`config.mk`:
```
export PLATFORM = asap7
export DESIGN_NAME = boot_loader
export DESIGN_NICKNAME = d
export VERILOG_FILES = /design/src/rtl/boot_loader_pkg.sv /design/src/rtl/boot_loader.sv
export SDC_FILE = /design/constraint.sdc
export NUM_CORES = 1
export LEC_CHECK = 0
export BUFFER_PORTS_ARGS = -buffer_cell BUFx4_ASAP7_75t_R
export CAP_MARGIN = 25
export CELL_PAD_IN_SITES_DETAIL_PLACEMENT = 1
export CELL_PAD_IN_SITES_GLOBAL_PLACEMENT = 2
export CORE_ASPECT_RATIO = 1.2
export CORE_UTILIZATION = 38
export CORNER = TC
export DETAILED_ROUTE_END_ITERATION = 8
export GPL_TIMING_DRIVEN = 0
export HOLD_SLACK_MARGIN = 2.0
export PLACE_DENSITY = 0.77
export SLEW_MARGIN = 0
export SYNTH_ARGS = -nofsm -noshare
export SYNTH_HDL_FRONTEND = slang
export SYNTH_SLANG_ARGS = --single-unit
```
`constraint.sdc`:
```
# times in ps, capacitances in fF
create_clock -name clk -period 470 [get_ports clk]
set_clock_uncertainty 20 [all_clocks]
set_input_delay 94 -clock clk [delete_from_list [all_inputs] [get_ports clk]]
set_output_delay 94 -clock clk [all_outputs]
set_load 5 [all_outputs]
```
`src/rtl/boot_loader_pkg.sv`:
```
// Shared widths and FSM state encoding for the serial program loader.
// BOOT_LOADER_CHECKSUM_EN adds the CHK state.
package boot_loader_pkg;

  localparam int unsigned BYTE_W  = 8;
  localparam int unsigned INSTR_W = 19;
  localparam int unsigned LEN_W   = 16;

  typedef enum logic [3:0] {
    IDLE,
    LEN_HI,
    LEN_LO,
    B2,
    B1,
    B0,
    WRITE,
`ifdef BOOT_LOADER_CHECKSUM_EN
    CHK,
`endif
    DONE,
    ERR
  } state_t;

endpackage

```
`src/rtl/boot_loader.sv`:
```
// Byte-stream program loader: length header, 3-byte 19-bit words, IM write strobes.
// Optional trailing XOR checksum byte when BOOT_LOADER_CHECKSUM_EN is defined.
module boot_loader
  import boot_loader_pkg::*;
#(
  parameter int unsigned DEPTH = 1024,
  parameter int unsigned IM_AW = 19
) (
  input  logic               clk,
  input  logic               rst,
  input  logic               start,
  input  logic [BYTE_W-1:0]  rx_data,
  input  logic               rx_valid,
  output logic               rx_ready,
  output logic               im_we,
  output logic [IM_AW-1:0]   im_addr,
  output logic [INSTR_W-1:0] im_wdata,
  output logic               cpu_rst_n,
  output logic               busy,
  output logic               done,
  output logic               error,
  output logic [LEN_W-1:0]   word_cnt
);

  localparam logic [IM_AW-1:0] ADDR_MAX = IM_AW'(DEPTH - 1);
`ifdef BOOT_LOADER_CHECKSUM_EN
  localparam state_t S_FINAL = CHK;
`else
  localparam state_t S_FINAL = DONE;
`endif

  state_t             r_state;
  state_t             w_next;
  logic [LEN_W-1:0]   r_len;
  logic [INSTR_W-1:0] r_wdata;
  logic [IM_AW-1:0]   r_addr;
  logic [LEN_W-1:0]   r_cnt;
`ifdef BOOT_LOADER_CHECKSUM_EN
  logic [BYTE_W-1:0]  r_xor;
`endif

  logic             w_accept;
  logic             w_start;
  logic [LEN_W-1:0] w_len_in;
  logic [LEN_W-1:0] w_cnt_inc;
  logic             w_len_over;
  logic             w_last;

  assign w_accept   = rx_valid & rx_ready;
  assign w_start    = start & ((r_state == IDLE) | (r_state == DONE) | (r_state == ERR));
  assign w_len_in   = {r_len[LEN_W-1:BYTE_W], rx_data};
  assign w_cnt_inc  = r_cnt + LEN_W'(1);
  assign w_len_over = 32'(w_len_in) > DEPTH;
  assign w_last     = (w_cnt_inc == r_len);

  always_ff @(posedge clk or negedge rst) begin
    if (!rst) r_state <= IDLE;
    else      r_state <= w_next;
  end

  always_comb begin
    w_next = r_state;
    case (r_state)
      IDLE, DONE, ERR: if (w_start) w_next = LEN_HI;
      LEN_HI:          if (w_accept) w_next = LEN_LO;
      LEN_LO: begin
        if (w_accept) begin
          if (w_len_over)          w_next = ERR;
          else if (w_len_in == '0) w_next = S_FINAL;
          else                     w_next = B2;
        end
      end
      B2:    if (w_accept) w_next = B1;
      B1:    if (w_accept) w_next = B0;
      B0:    if (w_accept) w_next = WRITE;
      WRITE: w_next = w_last ? S_FINAL : B2;
`ifdef BOOT_LOADER_CHECKSUM_EN
      CHK:   if (w_accept) w_next = (rx_data == r_xor) ? DONE : ERR;
`endif
      default: w_next = IDLE;
    endcase
  end

  // Handshake and status decode from the registered state only, so rx_ready
  // never combinationally follows rx_valid.
  always_comb begin
    rx_ready  = 1'b0;
    im_we     = 1'b0;
    busy      = 1'b0;
    done      = 1'b0;
    error     = 1'b0;
    cpu_rst_n = 1'b0;
    case (r_state)
      LEN_HI, LEN_LO, B2, B1, B0: begin
        rx_ready = 1'b1;
        busy     = 1'b1;
      end
`ifdef BOOT_LOADER_CHECKSUM_EN
      CHK: begin
        rx_ready = 1'b1;
        busy     = 1'b1;
      end
`endif
      WRITE: begin
        im_we = 1'b1;
        busy  = 1'b1;
      end
      DONE: begin
        done      = 1'b1;
        cpu_rst_n = 1'b1;
      end
      ERR:     error = 1'b1;
      default: ;
    endcase
  end

  always_ff @(posedge clk or negedge rst) begin
    if (!rst) begin
      r_len   <= '0;
      r_wdata <= '0;
      r_addr  <= '0;
      r_cnt   <= '0;
`ifdef BOOT_LOADER_CHECKSUM_EN
      r_xor   <= '0;
`endif
    end else begin
      if (w_start) begin
        r_addr <= '0;
        r_cnt  <= '0;
`ifdef BOOT_LOADER_CHECKSUM_EN
        r_xor  <= '0;
`endif
      end
      if (w_accept) begin
        case (r_state)
          LEN_HI: r_len[LEN_W-1:BYTE_W] <= rx_data;
          LEN_LO: r_len[BYTE_W-1:0] <= rx_data;
          B2:     r_wdata[INSTR_W-1:2*BYTE_W] <= rx_data[INSTR_W-2*BYTE_W-1:0];
          B1:     r_wdata[2*BYTE_W-1:BYTE_W] <= rx_data;
          B0:     r_wdata[BYTE_W-1:0] <= rx_data;
          default: ;
        endcase
`ifdef BOOT_LOADER_CHECKSUM_EN
        if (r_state != CHK) r_xor <= r_xor ^ rx_data;
`endif
      end
      // Address saturates at the last word so a full-depth load never
      // presents an out-of-range address afterwards.
      if (r_state == WRITE) begin
        r_cnt <= w_cnt_inc;
        if (r_addr != ADDR_MAX) r_addr <= r_addr + IM_AW'(1);
      end
    end
  end

  assign im_addr  = r_addr;
  assign im_wdata = r_wdata;
  assign word_cnt = r_cnt;

endmodule

```
* Word-level counts from Yosys, hierarchy flattened
Index checks and enable logic that the tools add are counted.
Word-level totals: register bits after elaboration 74, bits of input ports 12, word-level logic and storage cells 63, output and inout port bits 60
Operators by class: $lt $le $gt $ge 1, add/sub/neg operators 2, reduce and logical (&&, ||, !) cells 12, multiplexer cells 20, equal/unequal tests 16, bitwise logic cells 4
Operator list (count):
- 19-bit 2-to-1 mux | 3
- 16-bit 2-to-1 mux | 2
- 4-bit 2-to-1 mux | 7
- 4-bit one-hot mux with 7 select lines | 1
- 19-bit by 1-bit adder with 19-bit output, second input constant | 1
- 19-bit by 10-bit != test with 1-bit output, second input constant | 1
- 16-bit by 1-bit adder with 16-bit output, second input constant | 1
- 16-bit equality test | 1
- 4-bit by 3-bit equality test with 1-bit output, second input constant | 4
- 16-bit by 11-bit > comparator with 1-bit output, second input constant | 1
- 16-bit logical NOT | 1
- 2-bit != test, second input constant | 6
- 2-bit AND reduction | 5
- 4-bit by 2-bit equality test with 1-bit output, second input constant | 2
- 3-bit 2-to-1 mux | 2
- 6-bit AND reduction | 1
- 6-bit OR reduction | 1
- 1-bit 2-to-1 mux | 5
- 5-bit OR reduction | 1
- 4-bit by 1-bit equality test with 1-bit output, second input constant | 1
- 4-bit equality test, second input constant | 1
- 4-bit logical NOT | 1
- 3-bit OR reduction | 1
- 1-bit AND | 2
- other kinds (2) | 3

* Logic depth before layout (Yosys ltp)
Gate-level depths: netlist (run 1).
depth after elaboration 7, gate-level depth with buffers 10, mapped depth without buffers 7

* Worst setup path after synthesis (run 1)
OpenSTA, ideal clock, no wires.
path type register to register, start point register r_cnt[4], in the netlist word_cnt[4], end point register r_state[2], cell stages (with the launch flop) 10, required time 431.0 ps, arrival time 346.1 ps, buffers on the path 2, setup slack 85.0 ps, period minus slack after synthesis 385.0 ps, setup time 19.0 ps, cell sequence DFFASRHQNx1 -> BUFx2 -> OR5x1 -> BUFx3 -> OR4x1 -> XNOR2x2 -> OR2x2 -> AND5x1 -> AND5x1 -> AO21x1
Between the ends: word-level cells in the longest chain between the ends 4
Ends and longest elaborated chain:
- start, declared | RTL line boot_loader.sv:37 | logic [LEN_W-1:0] r_cnt;
- start signal, assigned | RTL line boot_loader.sv:150 | r_cnt <= w_cnt_inc;
- 16-bit by 1-bit adder with 16-bit output | RTL line boot_loader.sv:52 | assign w_cnt_inc = r_cnt + LEN_W'(1);
- 16-bit equality test | RTL line boot_loader.sv:54 | assign w_last = (w_cnt_inc == r_len);
- 3-bit 2-to-1 mux | RTL line boot_loader.sv:76 | WRITE: w_next = w_last ? S_FINAL : B2;
- 4-bit one-hot mux with 7 select lines | RTL line boot_loader.sv:63 | case (r_state)
- end signal, assigned | RTL line boot_loader.sv:58 | else r_state <= w_next;
- end, declared | RTL line boot_loader.sv:32 | state_t r_state;
Every way passes these cells. A chain may end at the register's enable or synchronous reset.

* Final worst setup path (run 1)
start point register r_state[0], end point output im_we
Between the ends: word-level cells in the longest chain between the ends 2
Ends and longest elaborated chain:
- 4-bit by 3-bit equality test with 1-bit output | RTL line boot_loader.sv:93 | case (r_state)
- 1-bit 2-to-1 mux | RTL line boot_loader.sv:93
- end, declared | RTL line boot_loader.sv:15 | output logic im_we,
Every way passes these cells.

==> results of run 1 <==
area by class of cell:
cell class	instances	area, sq um
Tap cell	102	2.97
Buffer	24	2.07
Clock inverter	1	0.0729
Sequential cell	74	28.1
Timing Repair Buffer	71	7.25
Inverter	73	3.19
Tie cell	74	3.24
Fill cell	1093	82.7
Multi-Input combinational cell	283	28.7
Clock buffer	14	1.65
metrics by stage:
step	cell area [sq um]	total power (W)	util, %	setup slack [ps]	hold WS [ps]
2_1_floorplan	65.2	0.000593	-	85.0	40.9
3_3_place_gp	75.4	0.000691	47.2	66.9	45.0
3_5_place_dp	75.4	0.000695	47.2	68.1	44.8
4_1_cts	77.1	0.000822	48.3	9.23	38.8
5_1_grt	77.2	0.000848	48.3	7.40	36.4
6_report	77.2	0.000815	48.3	21.7	31.0
cells by family (layout without fill, tap and decap cells):
family	count (synthesis)	in the layout	synth area share [%]
AND/OR/NAND/NOR	146	146	21.8
flip-flops	74	74	45.2
XOR/XNOR	23	23	5.95
buffers and inverters	97	183	8.46
other	1	74	0.0705
AO/OA/AOI/OAI	114	114	18.4
flip-flops by register name (all words and copies together), names as in the netlist:
register / cells
im_addr: 19
im_wdata: 19
r_len: 16
word_cnt: 16
r_state: 4
how the worst max path moves through the flow:
| stage | from | endpoint | slack [ps] |
|---|---|---|---|
| 5_1_grt | r_state[0] | im_we | 7 |
| 3_3_place_gp | word_cnt[4] | r_state[2] | 67 |
| 3_5_place_dp | word_cnt[4] | r_state[2] | 68 |
| 4_1_cts | r_state[0] | im_we | 9 |
| 6_report | r_state[0] | im_we | 22 |
| 2_1_floorplan | word_cnt[4] | r_state[2] | 85 |
worst max-delay path, stage by stage, from the launching register on:
cell and delay, ps:
DFFASRHQNx1 62, BUFx6f 26, NAND2x2 11, OR3x1 33
BUFx6f 23, INVx1 38, BUFx3 41, BUFx4 35
routing by layer:
metal	up-vias	routed length, microns	track usage, %
M2	2613	527	17.4
M6	0	0	0
M4	61	87	2.33
M5	0	52	2.96
M1	1746	-	-
M3	180	758	17.3
M7	-	0	0
cells in the final DEF (no fill, tap or decap), types with 8 or more instances in the layout:
| cell type | n |
|---|---|
| BUFx4 | 80 |
| DFFASRHQNx1 | 74 |
| TIEHIx1 | 74 |
| INVx1 | 73 |
| AO21x1 | 64 |
| NOR2x1 | 38 |
| OA21x2 | 21 |
| BUFx2 | 20 |
| AND3x1 | 20 |
| NAND2x1 | 20 |
| OR3x1 | 17 |
| XNOR2x2 | 17 |
| AND2x2 | 12 |
| OR4x1 | 10 |
| AND4x1 | 9 |
| OAI21x1 | 9 |
| OA211x2 | 8 |
what timing repair did:
item | in CTS | in global routing
setup buffers | 0 | 0
setup endpoints to repair | 0 | 1
gates resized for setup | 0 | 1
power by group through the flow:
stage          logic (W)  registers, W  clock network, W
2_1_floorplan   0.000324      0.000270                 0
3_3_place_gp    0.000414      0.000277                 0
3_5_place_dp    0.000417      0.000278                 0
4_1_cts         0.000419      0.000273          0.000130
5_1_grt         0.000435      0.000277          0.000136
6_report        0.000416      0.000272          0.000128
==> impl_metrics.csv, run 1 <==
group,metric,value,unit
critical_path,cp.arrival,334,ps
clock_tree,clk_pin_slew,23,ps
layout,finalNonFillerCells,716,
yosys,synth.top_cells.by_count,"DFFASRHQNx1, INVx1, AO21x1, NOR2x1, OA21x2",
critical_path,reg2reg_from,"word_cnt[4]",
layout,syn_to_final_growth,24.4,%
pwr,total_leakage_power,60.5,nW
timing,period_needed,448,ps
pwr,switching_share,39.6,%
pwr,clkPwrFrac,15.6,%
clock_tree,cts_tree,"done",
critical_path,regToRegEndpoint,"r_state[2]",
yosys,syn-cell-area,62.0,sq um
clock_tree,cts_sinks,74,
critical_path,path_class,"reg2out",
global_route,grt_use_total,8.20,%
detailed_routing,vias,4600,
timing,period_share,95.4,%
job,cap_violations,0,
placed_design,gp_congestion,0.536,
yosys,synth_cell_type_count,32,
pwr,peakVddDrop,2.20,mV
floorplanning,rows,51,
pwr,seqPwrFrac,33.4,%
clock_tree,hold_buffers,0,
yosys,syn_inst,455,
yosys,yosysMostFrequentCell,"DFFASRHQNx1",
critical_path,worstRegToRegCells,9,
yosys,yosys_warnings,1,
critical_path,cp_max_fo,10,
global_route,grt_pass1_vias,4520,
floorplanning,die-height,16.0,microns
detailed_routing,drcViolationCount,0,
layout,n_antenna_cell,0,
floorplanning,start_util,38.8,%
detailed_routing,first_iter_violations,87,
layout,drive_gt1_share,30.0,%
yosys,synth.avg_cell_area,0.136,sq um
worst_hold_path,worstHoldPathType,"in2async",
detailed_routing,dr.pass1.iters,3,
detailed_routing,via_per_inst,6.42,
global_route,grt_start_max_net_pins,75,
detailed_routing,wl,1.43,mm
pwr,p_int,0.000493,W
clock_tree,clock_latency,63,ps
detailed_routing,route.detailed.wl_per_inst,1.99,microns
yosys,ys_ff_latch,74,
clock_tree,numCtsBuffers,9,
timing,fin_tns_setup,0,ps
timing,relSlewSlack,34.6,%
floorplanning,io_pins,72,
yosys,ys_async_sr_fraction,100,%
global_route,grt-ovfl-total,0,
critical_path,cp-start-kind,"register",
floorplanning,dieArea,218,sq um
timing,hold_violations,0,
timing,worstMarginPinSlew,209,ps
clock_tree,clock_tree.buffer_depth,2,
global_route,grt_pass1_wl,2.26,mm
placed_design,place_inst,701,
placed_design,hpwl,1.06,mm
detailed_routing,detail-route-antenna-nets,0,
critical_path,worst_ep_required_time,356,ps
yosys,netlist_top_cells_area,"DFFASRHQNx1, AO21x1, NOR2x1",
timing,maxSlewViolCount,0,
pwr,power.density,10600,nW/um^2
yosys,yosysSeqAreaShare,45.2,%
pwr,p_sw,0.000323,W
placed_design,io_buffer_count,71,
yosys,synthFlopType,"DFFASRHQNx1",
floorplanning,die_w,13.7,microns
timing,max_freq,2.23,GHz
critical_path,end_kind,"output pin",
yosys,yosys.area.top_type_share,45.2,%
status,status,"finished clean",
pwr,combPwrFrac,51.0,%
yosys,synth_area_leader_cell,"DFFASRHQNx1",
critical_path,ff2ff_setup_slack,61,ps
timing,grt_setup_unrepaired,"no",
floorplanning,coreArea,160,sq um
timing,finalSetupViolations,0,
clock_tree,clk_root_buffer_cell,"BUFx4",
clock_tree,htreeDepth,3,
layout,final_nets,622,
(Power assumes the default switching activity.)
==> run 2: changes to the inputs <==
--- a/config.mk
+++ b/config.mk
@@ -10,12 +10,12 @@
 export CELL_PAD_IN_SITES_DETAIL_PLACEMENT = 1
 export CELL_PAD_IN_SITES_GLOBAL_PLACEMENT = 2
 export CORE_ASPECT_RATIO = 1.2
-export CORE_UTILIZATION = 38
+export CORE_UTILIZATION = 40
 export CORNER = TC
 export DETAILED_ROUTE_END_ITERATION = 8
 export GPL_TIMING_DRIVEN = 0
 export HOLD_SLACK_MARGIN = 2.0
-export PLACE_DENSITY = 0.77
+export PLACE_DENSITY = 0.87
 export SLEW_MARGIN = 0
 export SYNTH_ARGS = -nofsm -noshare
 export SYNTH_HDL_FRONTEND = slang
==> constraint.sdc (replaced) <==
# times in ps, capacitances in fF
create_clock -name clk -period 530 [get_ports clk]
set_clock_uncertainty 20 [all_clocks]
set_input_delay 106 -clock clk [delete_from_list [all_inputs] [get_ports clk]]
set_output_delay 106 -clock clk [all_outputs]
set_load 5 [all_outputs]
==> run 2 against run 1 <==
Compared with the run above: combinational power is 11% lower; largest power group unchanged; global-route usage is 0.25 points higher; final area stayed put; highest routed layer unchanged; count of clock-buffer cells in the layout is 1 lower; critical path type unchanged; clock power is 10% lower; worst setup slack better by 42 ps; non-clock buffer count stayed put; routed wire length is 0.63% lower; critical endpoint unchanged; final cell count is 0.14% lower.
==> impl_metrics.csv, run 2 (synthesis gave the netlist of run 1 again) <==
group,metric,value,unit
status,status,"finished clean",
critical_path,cp_max_fo,10,
timing,worstMarginPinSlew,208,ps
global_route,grt_start_max_net_pins,75,
detailed_routing,vias,4685,
critical_path,cp.arrival,340,ps
timing,finalSetupViolations,0,
critical_path,cp-start-kind,"register",
floorplanning,rows,50,
timing,maxSlewViolCount,0,
pwr,power.density,9400,nW/um^2
global_route,grt_busiest_layer,"M3",
clock_tree,hold_buffers,0,
critical_path,path_class,"reg2out",
floorplanning,die-height,15.6,microns
layout,multi_input_area,28.7,sq um
clock_tree,cts_tree,"done",
clock_tree,clock_tree.buffer_depth,2,
pwr,total_leakage_power,60.5,nW
clock_tree,numCtsBuffers,9,
placed_design,io_buffer_count,71,
floorplanning,die_w,13.4,microns
worst_hold_path,worstHoldPathType,"reg2reg",
detailed_routing,route.detailed.wl_per_inst,1.98,microns
layout,layout.cells.most_common_list,"BUFx4, DFFASRHQNx1, TIEHIx1",
timing,period_needed,466,ps
floorplanning,coreArea,152,sq um
clock_tree,htreeDepth,3,
detailed_routing,drcViolationCount,0,
timing,max_freq,2.15,GHz
pwr,peakVddDrop,4.18,mV
global_route,grtUsagem2,17.2,%
job,cap_violations,0,
detailed_routing,wl,1.42,mm
clock_tree,clk_pin_slew,25,ps
global_route,grt_pass1_vias,4615,
clock_tree,cts_sinks,74,
placed_design,hpwl,1.06,mm
clock_tree,clock_latency,64,ps
floorplanning,io_pins,72,
critical_path,worst_ep_required_time,404,ps
timing,period_share,87.9,%
floorplanning,start_util,40.7,%
critical_path,end_kind,"output pin",
timing,finalWorstSetupSlack,64.2,ps
detailed_routing,dr.pass1.iters,4,
detailed_routing,detail-route-antenna-nets,0,
layout,nFillCells,1072,
global_route,grt-ovfl-total,0,
clock_tree,clk_root_buffer_cell,"BUFx4",
global_route,grt_use_m4,2.02,%
clock_tree,ctsResizeCount,0,
layout,syn_to_final_growth,24.4,%
timing,relSlewSlack,35.1,%
floorplanning,dieArea,209,sq um
timing,fin_tns_setup,0,ps
layout,n_antenna_cell,0,
layout,final_common_cell,"BUFx4",
placed_design,pre_cts_ws,127,ps
global_route,use_m3,19.1,%
placed_design,gp_congestion,0.527,
clock_tree,postCtsSetupRepairBufs,0,
global_route,grt_use_total,8.45,%
detailed_routing,first_iter_violations,79,
layout,drive_gt1_share,30.1,%
timing,hold_violations,0,
layout,regArea,28.1,sq um
timing,grt_setup_unrepaired,"no",
layout,final_nets,622,
detailed_routing,via_per_inst,6.55,
global_route,grt_pass1_wl,2.26,mm
-- run 2: cell count changes in the layout (fill, tap and decap cells not counted), sizes merged --
cell	delta
INV	+2
BUF	-1
-- run 2: routing by layer --
layer	wire length, microns	vias to the layer above
M7	0	-
M6	0	0
M5	49	0
M4	66	56
M3	785	194
M2	515	2688
M1	-	1747
-- run 2: path summary, 6_finish.rpt --
path	startpoint	endpoint	slack [ps]	cells after the start
max in group asynchronous	rst	im_wdata[5]	381	1
worst max-delay path	r_state[0]	im_we	64	7
worst max register to register	word_cnt[4]	r_state[2]	120	9
min in group asynchronous	rst	word_cnt[4]	46	1
worst min-delay path	word_cnt[13]	word_cnt[13]	46	1
worst min register to register	word_cnt[13]	word_cnt[13]	46	1
-- run 2: power by group --
group | total, W | switching, W | internal (W)
Sequential | 0.000241 | 0.0000427 | 0.000198
Clock | 0.000115 | 0.0000595 | 0.0000553
Combinational | 0.000369 | 0.000188 | 0.000182
Total | 0.000725 | 0.000290 | 0.000435
-- run 2: through the flow --
step           hold slack [ps]  util [%]  instance area [sq um]  total power [W]  cells
2_1_floorplan             40.9         -                   65.2         0.000526    528
3_3_place_gp              44.6      49.5                   75.4         0.000612    699
3_5_place_dp              45.3      49.5                   75.4         0.000616    699
4_1_cts                   44.7      50.6                   77.2         0.000730    715
5_1_grt                   46.5      50.6                   77.2         0.000753    715
6_report                  46.2      50.6                   77.2         0.000725    715
-- run 2: cell type report --
type,count,share of cell area (%)
clock inverter,3,0.321
timing repair buffer,71,9.39
sequential,74,36.4
clock buffer,13,2.00
multi-input combinational,283,37.2
tap,100,3.78
tie,74,4.20
inverter,73,4.14
buffer,24,2.66
-- run 2: critical path, stage by stage, from the launching register on --
cell and delay, ps:
DFFASRHQNx1 62, BUFx6f 25, NAND2x2 11, OR3x1 33, BUFx6f 23, INVx1 35
BUFx2 46, BUFx4 39
